<file path="src/rtl/updown_sweep_ctrl.sv">
// Triangle-sweep sequencer for a 4-bit up/down counter: clears the counter, seeks to lo,
// then runs a programmed number of lo->hi->lo sweeps with a dwell at each turning point.
module updown_sweep_ctrl #(
    parameter int WIDTH   = 4,
    parameter int SWEEP_W = 8,
    parameter int DWELL_W = 4
) (
    input  logic               clk,
    input  logic               reset,
    input  logic               start,
    input  logic [WIDTH-1:0]   lo,
    input  logic [WIDTH-1:0]   hi,
    input  logic [SWEEP_W-1:0] sweeps,
    input  logic [DWELL_W-1:0] dwell,
    input  logic               pause,
    input  logic               abort,
    input  logic [WIDTH-1:0]   count,
    output logic               cnt_clr,
    output logic               cnt_en,
    output logic               cnt_up,
    output logic               busy,
    output logic               done,
    output logic               err,
    output logic [SWEEP_W-1:0] sweep_idx
);

    localparam logic [2:0] S_IDLE     = 3'd0;
    localparam logic [2:0] S_CLEAR    = 3'd1;
    localparam logic [2:0] S_SEEK     = 3'd2;
    localparam logic [2:0] S_UP       = 3'd3;
    localparam logic [2:0] S_DWELL_HI = 3'd4;
    localparam logic [2:0] S_DOWN     = 3'd5;
    localparam logic [2:0] S_DWELL_LO = 3'd6;
    localparam logic [2:0] S_DONE     = 3'd7;

    logic [2:0]         state_q, state_d;
    logic [WIDTH-1:0]   lo_q, lo_d, hi_q, hi_d;
    logic [SWEEP_W-1:0] sweeps_q, sweeps_d, idx_q, idx_d;
    logic [DWELL_W-1:0] dwell_q, dwell_d, dcnt_q, dcnt_d;
    logic               err_q, err_d;

    logic               aborting;
    logic               frozen;
    logic [SWEEP_W-1:0] idx_inc;

    assign aborting = abort && (state_q != S_IDLE);
    assign frozen   = pause && (state_q != S_IDLE) && (state_q != S_DONE);
    assign idx_inc  = idx_q + 1'b1;

    always_comb begin
        state_d  = state_q;
        lo_d     = lo_q;
        hi_d     = hi_q;
        sweeps_d = sweeps_q;
        dwell_d  = dwell_q;
        dcnt_d   = dcnt_q;
        idx_d    = idx_q;
        err_d    = 1'b0;
        if (aborting) begin
            state_d = S_IDLE;
        end else if (!frozen) begin
            case (state_q)
                S_IDLE: begin
                    if (start) begin
                        if ((lo < hi) && (sweeps != '0)) begin
                            lo_d     = lo;
                            hi_d     = hi;
                            sweeps_d = sweeps;
                            dwell_d  = dwell;
                            idx_d    = '0;
                            state_d  = S_CLEAR;
                        end else begin
                            err_d = 1'b1;
                        end
                    end
                end
                S_CLEAR: state_d = S_SEEK;
                S_SEEK: begin
                    if (count == lo_q) state_d = S_UP;
                end
                S_UP: begin
                    if (count == hi_q) begin
                        dcnt_d  = dwell_q;
                        state_d = S_DWELL_HI;
                    end
                end
                S_DWELL_HI: begin
                    if (dcnt_q == '0) state_d = S_DOWN;
                    else              dcnt_d  = dcnt_q - 1'b1;
                end
                S_DOWN: begin
                    if (count == lo_q) begin
                        idx_d = idx_inc;
                        if (idx_inc == sweeps_q) begin
                            state_d = S_DONE;
                        end else begin
                            dcnt_d  = dwell_q;
                            state_d = S_DWELL_LO;
                        end
                    end
                end
                S_DWELL_LO: begin
                    if (dcnt_q == '0) state_d = S_UP;
                    else              dcnt_d  = dcnt_q - 1'b1;
                end
                default: state_d = S_IDLE;
            endcase
        end
    end

    // Counter controls: abort and pause both suppress any counter movement in the same cycle.
    always_comb begin
        cnt_clr = 1'b0;
        cnt_en  = 1'b0;
        cnt_up  = 1'b0;
        case (state_q)
            S_CLEAR: cnt_clr = !aborting && !frozen;
            S_SEEK: begin
                cnt_up = (count != lo_q);
                cnt_en = !aborting && !frozen && (count != lo_q);
            end
            S_UP: begin
                cnt_up = (count != hi_q);
                cnt_en = !aborting && !frozen && (count != hi_q);
            end
            S_DOWN: cnt_en = !aborting && !frozen && (count != lo_q);
            default: ;
        endcase
    end

    always_ff @(posedge clk) begin
        if (reset) begin
            state_q  <= S_IDLE;
            lo_q     <= '0;
            hi_q     <= '0;
            sweeps_q <= '0;
            dwell_q  <= '0;
            dcnt_q   <= '0;
            idx_q    <= '0;
            err_q    <= 1'b0;
        end else begin
            state_q  <= state_d;
            lo_q     <= lo_d;
            hi_q     <= hi_d;
            sweeps_q <= sweeps_d;
            dwell_q  <= dwell_d;
            dcnt_q   <= dcnt_d;
            idx_q    <= idx_d;
            err_q    <= err_d;
        end
    end

    assign busy      = (state_q != S_IDLE);
    assign done      = (state_q == S_DONE);
    assign err       = err_q;
    assign sweep_idx = idx_q;

endmodule

</file>
<file path="config.mk">
export PLATFORM = asap7
export DESIGN_NAME = updown_sweep_ctrl
export DESIGN_NICKNAME = d
export VERILOG_FILES = /design/src/rtl/updown_sweep_ctrl.sv
export SDC_FILE = /design/constraint.sdc
export NUM_CORES = 1
export LEC_CHECK = 0
export CORE_MARGIN = 3
export CORE_UTILIZATION = 55
export CORNER = BC
export DETAILED_ROUTE_END_ITERATION = 6
export DONT_BUFFER_PORTS = 1
export PLACE_DENSITY = 0.73
export SYNTH_ARGS = -nofsm -noshare
export SYNTH_HDL_FRONTEND = slang
export SYNTH_SLANG_ARGS = --single-unit
</file>
<file path="constraint.sdc">
# times in ps, capacitances in fF
create_clock -name clk -period 253 [get_ports clk]
set_input_delay 12.65 -clock clk [delete_from_list [all_inputs] [get_ports clk]]
set_output_delay 12.65 -clock clk [all_outputs]
set_load 1 [all_outputs]
</file>
# Word-level counts from Yosys, hierarchy flattened
# Index checks and enable logic that the tools add are counted.
totals:
  ff_bits: 36
op_classes:
  order_cmp: 1
  n_eq_ne: 22
  muxes: 22
  reduce_logical: 23
  addsub: 2
  n_bitwise: 4
ops:
  columns: ["operator", "n"]
  rows:
  - ["2-to-1 mux 8 bit", 3]
  - ["2-to-1 mux 3 bit", 7]
  - ["case mux 3 bit (7 select lines)", 1]
  - ["inequality test 2 bit, second input constant", 9]
  - ["2-to-1 mux 4 bit", 4]
  - ["case mux 8 bit (2 select lines)", 1]
  - ["equality test 3 bit, second input constant", 4]
  - ["case mux 4 bit (3 select lines)", 1]
  - ["adder 8 x 1 -> 8 bit, second input constant", 1]
  - ["equality test 4 bit", 2]
  - ["equality test 8 bit", 1]
  - ["inequality test 4 bit", 2]
  - ["AND reduction 8 bit", 1]
  - ["nonzero test 8 bit", 1]
  - ["logical AND 1 bit", 7]
  - ["AND reduction 7 bit", 1]
  - ["equality test 3 x 2 -> 1 bit, second input constant", 2]
  - ["AND reduction 6 bit", 1]
  - ["nonzero test 3 bit", 2]
  - ["OR reduction 2 bit", 3]
  - ["AND reduction 5 bit", 1]
  - ["OR reduction 5 bit", 1]
  - ["zero test 4 bit", 1]
  - ["< comparator 4 bit", 1]
  - ["9 further kinds", 16]

# Longest topological paths before layout
# Gate-level depths: netlist of the first run.
depth:
  word_depth: 7
  mapped_depth: 9
  ltp_nobuf: 6

# Worst setup path before layout of the first run
# Ideal clock, no wire load.
synth_path:
  path_kind: "register to register"
  start: "reg idx_q[2], in the netlist sweep_idx[2]"
  end: "reg dcnt_q[2]"
  required_ps: 243.8
  path_stages_with_launch: 9
  n_path_buf: 2
  arrival_ps: 218.5
  slack_ps: 25.4
  path_cell_list: "DFFHQNx1 > OR5x1 > BUFx6f > XNOR2x1 > OR5x1 > AO221x1 > BUFx6f > AND2x4 > AO32x1"
synth_between:
  elab_chain_cells: 4
synth_rtl:
  columns: ["element", "line_no", "rtl"]
  rows:
  - ["from (decl)", "38", "logic [SWEEP_W-1:0] sweeps_q, sweeps_d, idx_q, idx_d;"]
  - ["from (signal assigned)", "148", "idx_q <= idx_d;"]
  - ["adder 8 x 1 -> 8 bit", "48", "assign idx_inc = idx_q + 1'b1;"]
  - ["equality test 8 bit", "94", "if (idx_inc == sweeps_q) begin"]
  - ["inequality test 2 bit (no source line)", null, null]
  - ["AND reduction 7 bit (no source line)", null, null]
  - ["to (signal assigned)", "147", "dcnt_q <= dcnt_d;"]
  - ["to (decl)", "39", "logic [DWELL_W-1:0] dwell_q, dwell_d, dcnt_q, dcnt_d;"]
# No other way between the ends.
# A chain may end at the register's enable or synchronous reset.

# Worst setup path in the final report of the first run
layout_path:
  start: "reg idx_q[2], in the netlist sweep_idx[2]"
  end: "reg dcnt_q[0]"
# The elaborated chain is that of the path after synthesis.

==> flow_summary.yaml, run 1 <==
run_status:
  status: "finished clean"
final_layout:
  final_nets: 361
  layout.cells.most_common_list: "BUFx2 (49), INVx1 (39), DFFHQNx1 (36), AO21x1 (33), OA211x2 (25)"
  nFillCells: 315
  drive_gt1_share_pct: 41.0
  finalNonFillerCells: 388
  antennaDiodeCount: 0
  areaGrowthSynthToFinish_pct: 13.7
  design_area_um2: 40.6
  mostFrequentLayoutCell: "BUFx2"
global_route:
  grt_pass1_vias: 2654
  grt_pass1_wl_um: 1320
  grt_max_degree: 32
  overflow: 0
  grt_usage_pct: 5.19
timing:
  fin_crit_sh_pct: 98.0
  slew_headroom_pct: 55.9
  skew_ps: 3.17
  min_period_ps: 248
  tightestPinTransition_ps: 141
  fin_ws_ps: 4.99
  timing_hold_violations_final: 0
  grt_setup_unrepaired: "false"
  max_freq_mhz: 4030
  holdWs_ps: 1.73
  setup_viol: 0
  slew_violations: 0
  finalSetupTns_ps: 0
place:
  pre_cts_ws_ps: 3.25
  dpl.hpwl_um: 636
  io_buffers: 0
  dp.cells: 337
  place.gp.congestion: 0.571
  postPlaceCellArea_um2: 36.8
pwr:
  peakVddDrop_uv: 4770
  powerDensity_nw_per_um2: 21600
  p_leak_nw: 26.2
floorplan:
  die_x_um: 14.1
  die_area_um2: 198
  core_area_um2: 60.4
  rows: 28
  die_h_um: 14.1
  initial_core_util_pct: 59.1
  io_pins: 43
detailed_routing:
  drt-vias-per-instance: 7.59
  wire_per_inst_um: 2.19
  vias: 2945
  drt-initial-drc-count: 86
  ant_nets: 0
  wl_um: 850
  dr.pass1.iters: 4
  drc: 0
clocking:
  clk_path_buf_depth: 2
  cts_buffers: 5
  clk_pin_slew_worst_paths_ps: 25
  cts_max_level: 2
  postCtsSetupRepairBufs: 0
  clk_latency_ps: 38
  cts.sinks: 36
  root_buffer: "BUFx2"
  cts_tree: "built"
yosys:
  synthCells: 288
  synth-seq-area-share_pct: 29.4
  async_flop_share_pct: 0
  synth_top_cell_by_area: "DFFHQNx1"
  yosysWarnings: 1
  synth_top_area_share_pct: 29.4
  syn_avg_cell_area_um2: 0.124
  syn-cell-area_um2: 35.7
  synth.area.top_cells: "DFFHQNx1 (29%), OA211x2 (8.2%), AO21x1 (8.1%)"
  synthDistinctLibCells: 36
  synth-seq-cells: 36
  syn-num-nets: 317
  ys_dominant_reg_cell: "DFFHQNx1"
critical_path:
  crit_type: "reg2reg"
  required_ps: 280
  worst-path-max-fanout: 7
  startpoint_type: "register"
  arrival_ps: 275
  endpoint_kind: "register"
job:
  cap_viol_max_count: 0
worst_hold_path:
  hold_class: "in2reg"
==> path summary, 6_finish.rpt <==
kind / startpoint / end / slack (ps) / cells after the start
worst max-delay path: sweep_idx[2]$_SDFFE_PP0P_ / dcnt_q[0]$_SDFFE_PP0P_ / 5 / 6
worst max register to register: sweep_idx[2]$_SDFFE_PP0P_ / dcnt_q[0]$_SDFFE_PP0P_ / 5 / 6
worst min register to register: dcnt_q[3]$_SDFFE_PP0P_ / dcnt_q[3]$_SDFFE_PP0P_ / 55 / 2
worst min-delay path: start / err$_SDFF_PP0_ / 2 / 3
==> logic make-up (layout without fill, tap and decap cells) <==
group                      Yosys count  count (layout)  share of synthesized area, %
xor gates and xnor gates            21              21                          9.51
buffers and inverters               61             105                          9.92
and+or+nand+nor                     72              72                          20.2
DFF                                 36              36                          29.4
AOI/OAI and AO/OA                   97              97                          30.7
adders and majority gates            1               1                         0.367
==> worst max-delay path: stages (launching register included) <==
cell and delay [ps]:
DFFHQNx1 56, OR5x1 48, XNOR2x1 19, OR5x1 29, AO221x1 44, AND2x4 27
AOI221x1 10
==> cells in the mapped netlist, drive strengths merged, types with 8 or more instances <==
master	instances
AO21	33
AND4	9
XOR2	12
AND2	8
AND3	13
OA21	8
DFFHQN	36
NAND2	10
BUF	21
OA211	25
XNOR2	9
INV	40
==> registers in the layout, summed over array words and instances, names as in the netlist <==
name and count:
dcnt_q 4, dwell_q 4, err 1, hi_q 4, lo_q 4, state_q 3
sweep_idx 8, sweeps_q 8
==> routing by layer <==
metal / track usage, % / wire, µm / vias up
M7: 0 / 0 / -
M6: 0 / 0 / 0
M5: 1.69 / 46 / 0
M4: 2.88 / 127 / 46
M3: 10.0 / 388 / 245
M2: 10.7 / 287 / 1545
M1: - / - / 1109
==> where the power goes <==
| part | switching, mW | internal (mW) |
|---|---|---|
| Combinational | 0.206 | 0.241 |
| Sequential | 0.0325 | 0.276 |
| Clock | 0.0736 | 0.0457 |
| Total | 0.313 | 0.562 |
==> metrics by stage <==
step	total power [mW]	util, %
floorplan	0.680	-
global placement	0.723	60.9
detailed placement	0.724	60.9
CTS	0.872	67.2
global route	0.904	67.2
finish	0.875	67.2
==> cell type report <==
type                            count  area, µm²  area share (%)
Sequential cell                    36       10.5            25.9
Timing Repair Buffer               58       4.43            10.9
Clock buffer                        7      0.598            1.47
Inverter                           40       1.76            4.34
Multi-Input combinational cell    191       21.7            53.4
Tap cell                           56       1.63            4.02
==> timing repair <==
item | in CTS | in global routing
hold buffers | 44 | 0
hold endpoints to repair | 31 | 0
gates resized for setup | 0 | 0
(Power assumes the default switching activity.)
==> run 2: changes to the inputs <==
--- a/config.mk
+++ b/config.mk
@@ -11,6 +11,7 @@
 export DETAILED_ROUTE_END_ITERATION = 6
 export DONT_BUFFER_PORTS = 1
 export PLACE_DENSITY = 0.73
+export SETUP_SLACK_MARGIN = 5.0
 export SYNTH_ARGS = -nofsm -noshare
 export SYNTH_HDL_FRONTEND = slang
 export SYNTH_SLANG_ARGS = --single-unit
==> run 2 against run 1 <==
Combinational power barely moved. First-iteration DRC count did not move. Total power barely moved. Worst setup slack improved by 12 ps. Non-clock buffer count did not move. Maximum frequency rose by 5.0%. Sequential share of layout area barely moved. Sequential cell count did not move. Design area barely moved. Wire length did not move. Clock power barely moved. Via count fell by 0.37%. Largest cell class unchanged.
==> flow_summary.yaml, run 2 (synthesized netlist as in run 1, its figures left out) <==
worst_hold_path:
  hold-path-endpoint: "err$_SDFF_PP0_"
  min-delay-start: "start"
  hold_path_depth: 3
  hold_class: "in2reg"
floorplan:
  die_h_um: 14.1
  core_area_um2: 60.4
  initial_core_util_pct: 59.1
  io_pins: 43
  rows: 28
  die_x_um: 14.1
  die_area_um2: 198
place:
  dpl.hpwl_um: 636
  place.gp.congestion: 0.571
  io_buffers: 0
  postPlaceCellArea_um2: 36.8
clocking:
  cts_max_level: 2
  cts.sinks: 36
  root_buffer: "BUFx2"
  cts_buffers: 5
  cts_tree: "built"
  clk_pin_slew_worst_paths_ps: 25
  clk_latency_ps: 38
  clk_path_buf_depth: 2
critical_path:
  crit_type: "reg2reg"
  slowest_delay_ps: 56
  cpMostUsedCell: "OR5x1"
  crit_chain: "OR5x1 -> XNOR2x1 -> OR5x1 -> AO221x2 -> AND2x4 -> AOI221x1"
  worst-path-buf-inv: 0
  startpoint_type: "register"
  worst-path-max-fanout: 7
  r2r_end: "dcnt_q[0]$_SDFFE_PP0P_"
  r2r_cells: 6
  r2r_start: "sweep_idx[2]$_SDFFE_PP0P_"
  rrSetupSlack_ps: 17
  required_ps: 280
  worst_path_dominant_cell_family: "simple AND/OR/NAND/NOR gates"
  endpoint_kind: "register"
  arrival_ps: 263
  cp_slowest_cell: "DFFHQNx2"
timing:
  holdWs_ps: 1.83
  skew_ps: 3.28
  timing_hold_violations_final: 0
  setup_viol: 0
  slew_headroom_pct: 56.0
  max_freq_mhz: 4230
  fin_crit_sh_pct: 93.4
  finalSetupTns_ps: 0
  grt_setup_unrepaired: "false"
  tightestPinTransition_ps: 141
  min_period_ps: 236
  slew_violations: 0
global_route:
  grt_usage_pct: 5.19
  overflow: 0
  grt_pass1_vias: 2654
  grt_pass1_wl_um: 1320
  grt_max_degree: 32
detailed_routing:
  drt-vias-per-instance: 7.56
  wire_per_inst_um: 2.19
  dr.pass1.iters: 4
  drt-initial-drc-count: 86
  wl_um: 850
  drc: 0
  ant_nets: 0
  vias: 2934
pwr:
  swShare_pct: 35.7
  peakVddDrop_uv: 4770
  p_leak_nw: 26.3
  powerDensity_nw_per_um2: 21500
  p_comb_share_pct: 51.1
  power.share.clock_pct: 13.6
  p_seq_share_pct: 35.2
  intPower_mw: 0.562
  p_switching_mw: 0.312
final_layout:
  areaGrowthSynthToFinish_pct: 13.8
  drive_gt1_share_pct: 41.6
  design_area_um2: 40.6
  layout.cells.most_common_list: "BUFx2 (49), INVx1 (39), DFFHQNx1 (35), AO21x1 (33), OA211x2 (25)"
  final_nets: 361
  antennaDiodeCount: 0
  mostFrequentLayoutCell: "BUFx2"
job:
  cap_viol_max_count: 0
run_status:
  status: "finished clean"
## run 2: cell types whose count changed in the layout (fill, tap and decap cells not counted)
cell      change
AO221x1       -1
AO221x2       +1
DFFHQNx1      -1
DFFHQNx2      +1
## run 2: worst max path at each step
stage,slack [ps],endpoint,start,depth (start not counted)
5_1_grt,14,dcnt_q[0]$_SDFFE_PP0P_,sweep_idx[2]$_SDFFE_PP0P_,6
2_1_floorplan,25,dcnt_q[2]$_SDFFE_PP0P_,sweep_idx[2]$_SDFFE_PP0P_,8
6_report,17,dcnt_q[0]$_SDFFE_PP0P_,sweep_idx[2]$_SDFFE_PP0P_,6
4_1_cts,8,dcnt_q[0]$_SDFFE_PP0P_,sweep_idx[2]$_SDFFE_PP0P_,6
3_5_place_dp,3,dcnt_q[2]$_SDFFE_PP0P_,sweep_idx[2]$_SDFFE_PP0P_,6
3_3_place_gp,9,dcnt_q[3]$_SDFFE_PP0P_,sweep_idx[2]$_SDFFE_PP0P_,6
## run 2: layout make-up
type / count / area [µm²]
fill: 314 / 19.8
clock buffer: 7 / 0.598
inverter: 40 / 1.76
timing repair buffer: 58 / 4.43
tap: 56 / 1.63
sequential: 36 / 10.5
multi-input combinational: 191 / 21.7
## run 2: worst reg2reg max path: stages, from the launching register on
cell and delay, ps:
DFFHQNx2 56, OR5x1 47, XNOR2x1 19, OR5x1 29
AO221x2 38, AND2x4 25, AOI221x1 10
## run 2: repair_timing
| action | 4_1_cts | 5_1_grt |
|---|---|---|
| resized for setup | 0 | 2 |
| endpoints found under the hold margin | 31 | 0 |
| setup buffers | 0 | 0 |
| hold buffers | 44 | 0 |
| setup endpoints to repair | 0 | 4 |
## run 2: per-layer routing
layer / track usage (%) / wire length [µm] / share of wire, %
M4: 2.88 / 128 / 15
M2: 10.7 / 285 / 34
M3: 10.0 / 389 / 46
M5: 1.69 / 46 / 5.4
M6: 0 / 0 / 0
M7: 0 / 0 / 0
## run 2: stage by stage
stage / setup slack (ps) / std cells / util, % / total power [mW]
3_5_place_dp: 3.25 / 337 / 60.9 / 0.724
4_1_cts: 7.57 / 388 / 67.2 / 0.872
3_3_place_gp: 8.87 / 337 / 60.9 / 0.723
6_report: 16.7 / 388 / 67.3 / 0.875
5_1_grt: 14.2 / 388 / 67.3 / 0.904
2_1_floorplan: 25.4 / 288 / - / 0.680
## run 2: power groups by stage
stage	clock [mW]	combinational, mW	sequential [mW]
finish	0.119	0.447	0.308
global route	0.125	0.468	0.311
CTS	0.119	0.445	0.308
detailed placement	0	0.407	0.317
global placement	0	0.406	0.317
floorplan	0	0.372	0.308
==> run 3: changes to the inputs <==
--- a/config.mk
+++ b/config.mk
@@ -5,12 +5,15 @@
 export SDC_FILE = /design/constraint.sdc
 export NUM_CORES = 1
 export LEC_CHECK = 0
+export CAP_MARGIN = 20
+export CELL_PAD_IN_SITES_DETAIL_PLACEMENT = 2
+export CELL_PAD_IN_SITES_GLOBAL_PLACEMENT = 2
 export CORE_MARGIN = 3
-export CORE_UTILIZATION = 55
+export CORE_UTILIZATION = 40
 export CORNER = BC
 export DETAILED_ROUTE_END_ITERATION = 6
 export DONT_BUFFER_PORTS = 1
-export PLACE_DENSITY = 0.73
+export PLACE_DENSITY = 0.81
 export SETUP_SLACK_MARGIN = 5.0
 export SYNTH_ARGS = -nofsm -noshare
 export SYNTH_HDL_FRONTEND = slang
==> constraint.sdc (replaced) <==
# times in ps, capacitances in fF
create_clock -name clk -period 235 [get_ports clk]
set_input_delay 11.75 -clock clk [delete_from_list [all_inputs] [get_ports clk]]
set_output_delay 11.75 -clock clk [all_outputs]
set_load 1 [all_outputs]
==> run 3 against run 2 <==
Clock skew is 1.2 ps higher. Critical path depth is 2 higher. Combinational power is 13% higher. First-iteration DRC count is 17% lower. Final cell count is 11% higher. Clock power is 77% higher. Sequential cell count stayed put. Maximum frequency is 3.6% higher. Sequential power is 9.7% higher. Critical endpoint is now state_q[0]$_SDFFE_PP0P_.
==> flow_summary.yaml, run 3 (synthesized netlist as in run 1, its figures left out) <==
critical_path:
  arrival_ps: 261
  crit_type: "reg2reg"
  required_ps: 268
  endpoint_kind: "register"
  worst-path-max-fanout: 6
  startpoint_type: "register"
timing:
  min_period_ps: 228
  slew_headroom_pct: 55.0
  timing_hold_violations_final: 0
  finalSetupTns_ps: 0
  setup_viol: 0
  grt_setup_unrepaired: "true"
  skew_ps: 4.49
  fin_crit_sh_pct: 97.1
  max_freq_mhz: 4380
  slew_violations: 0
  tightestPinTransition_ps: 144
clocking:
  cts_tree: "built"
  cts_buffers: 5
  clk_path_buf_depth: 2
  root_buffer: "BUFx2"
  cts.sinks: 36
  clk_latency_ps: 43
  clk_pin_slew_worst_paths_ps: 28
  cts_max_level: 2
detailed_routing:
  wire_per_inst_um: 2.86
  drt-initial-drc-count: 71
  vias: 3066
  drc: 0
  ant_nets: 0
  wl_um: 1230
  dr.pass1.iters: 4
  drt-vias-per-instance: 7.13
place:
  dpl.hpwl_um: 758
  postPlaceCellArea_um2: 37.8
  place.gp.congestion: 0.550
  io_buffers: 0
  dp.cells: 356
final_layout:
  antennaDiodeCount: 0
  areaGrowthSynthToFinish_pct: 22.9
  mostFrequentLayoutCell: "BUFx2"
  final_util_pct: 50.9
  layout.cells.most_common_list: "BUFx2 (67), INVx1 (39), DFFHQNx1 (34), AO21x1 (33), OA211x2 (25)"
  design_area_um2: 43.9
  final_nets: 390
  drive_gt1_share_pct: 47.0
  finalNonFillerCells: 430
worst_hold_path:
  hold_class: "in2reg"
global_route:
  grt_pass1_vias: 2980
  grt_usage_pct: 5.59
  grt_max_degree: 32
  grt_pass1_wl_um: 1700
  overflow: 0
floorplan:
  die_x_um: 15.5
  rows: 34
  initial_core_util_pct: 41.4
  die_area_um2: 239
  core_area_um2: 86.3
  die_h_um: 15.5
  io_pins: 43
pwr:
  total_power_mw: 1.05
  p_leak_nw: 29.3
  powerDensity_nw_per_um2: 24000
  peakVddDrop_uv: 5630
run_status:
  status: "finished clean"
job:
  cap_viol_max_count: 0
run 3: final timing paths:
path	start	end	slack [ps]	depth (start not counted)
setup / recovery	sweep_idx[0]$_SDFFE_PP0P_	state_q[0]$_SDFFE_PP0P_	7	8
hold reg to reg	dcnt_q[3]$_SDFFE_PP0P_	dcnt_q[3]$_SDFFE_PP0P_	55	2
setup reg to reg	sweep_idx[0]$_SDFFE_PP0P_	state_q[0]$_SDFFE_PP0P_	7	8
hold / removal	reset	sweep_idx[6]$_SDFFE_PP0P_	0.3	3
run 3: area by class of cell:
cell class / instances / area, µm²
sequential: 36 / 10.5
timing repair buffer: 87 / 6.77
clock buffer: 7 / 1.04
tap: 68 / 1.98
fill: 595 / 42.4
multi-input combinational: 191 / 21.8
inverter: 40 / 1.76
clock inverter: 1 / 0.0729
run 3: where the power goes:
| part | switching [mW] | internal (mW) | total (mW) |
|---|---|---|---|
| Sequential | 0.0402 | 0.298 | 0.338 |
| Clock | 0.0940 | 0.117 | 0.211 |
| Combinational | 0.244 | 0.261 | 0.505 |
| Total | 0.379 | 0.675 | 1.05 |
run 3: worst max-delay path, cell delays in order (launching register included):
cell,delay (ps)
DFFHQNx2,52
BUFx3,18
XNOR2x2,21
XNOR2x2,24
OR5x1,31
AO221x1,27
BUFx6f,18
NAND2x1,8
AND4x1,22
run 3: through the flow:
step,setup slack [ps],hold slack [ps]
final,6.80,0.340
after global routing,2.50,-0.0161
after CTS,5.71,0.0242
after detailed placement,1.89,9.95
after global placement,7.35,9.37
after floorplan,7.38,20.5
run 3: repair_timing:
action	in CTS	in global routing
hold buffers	49	13
setup buffers	3	1
hold endpoints to repair	31	13
resized for setup	1	3
cloned	0	0
endpoints found under the setup margin	2	28
pin swaps	2	3
run 3: layer usage:
metal	wire length, µm	global-route usage [%]	up-vias
M3	635	12.1	163
M6	0	0	0
M7	0	0	-
M1	-	-	1167
M2	421	10.3	1701
M5	54	2.00	0
M4	117	2.49	35
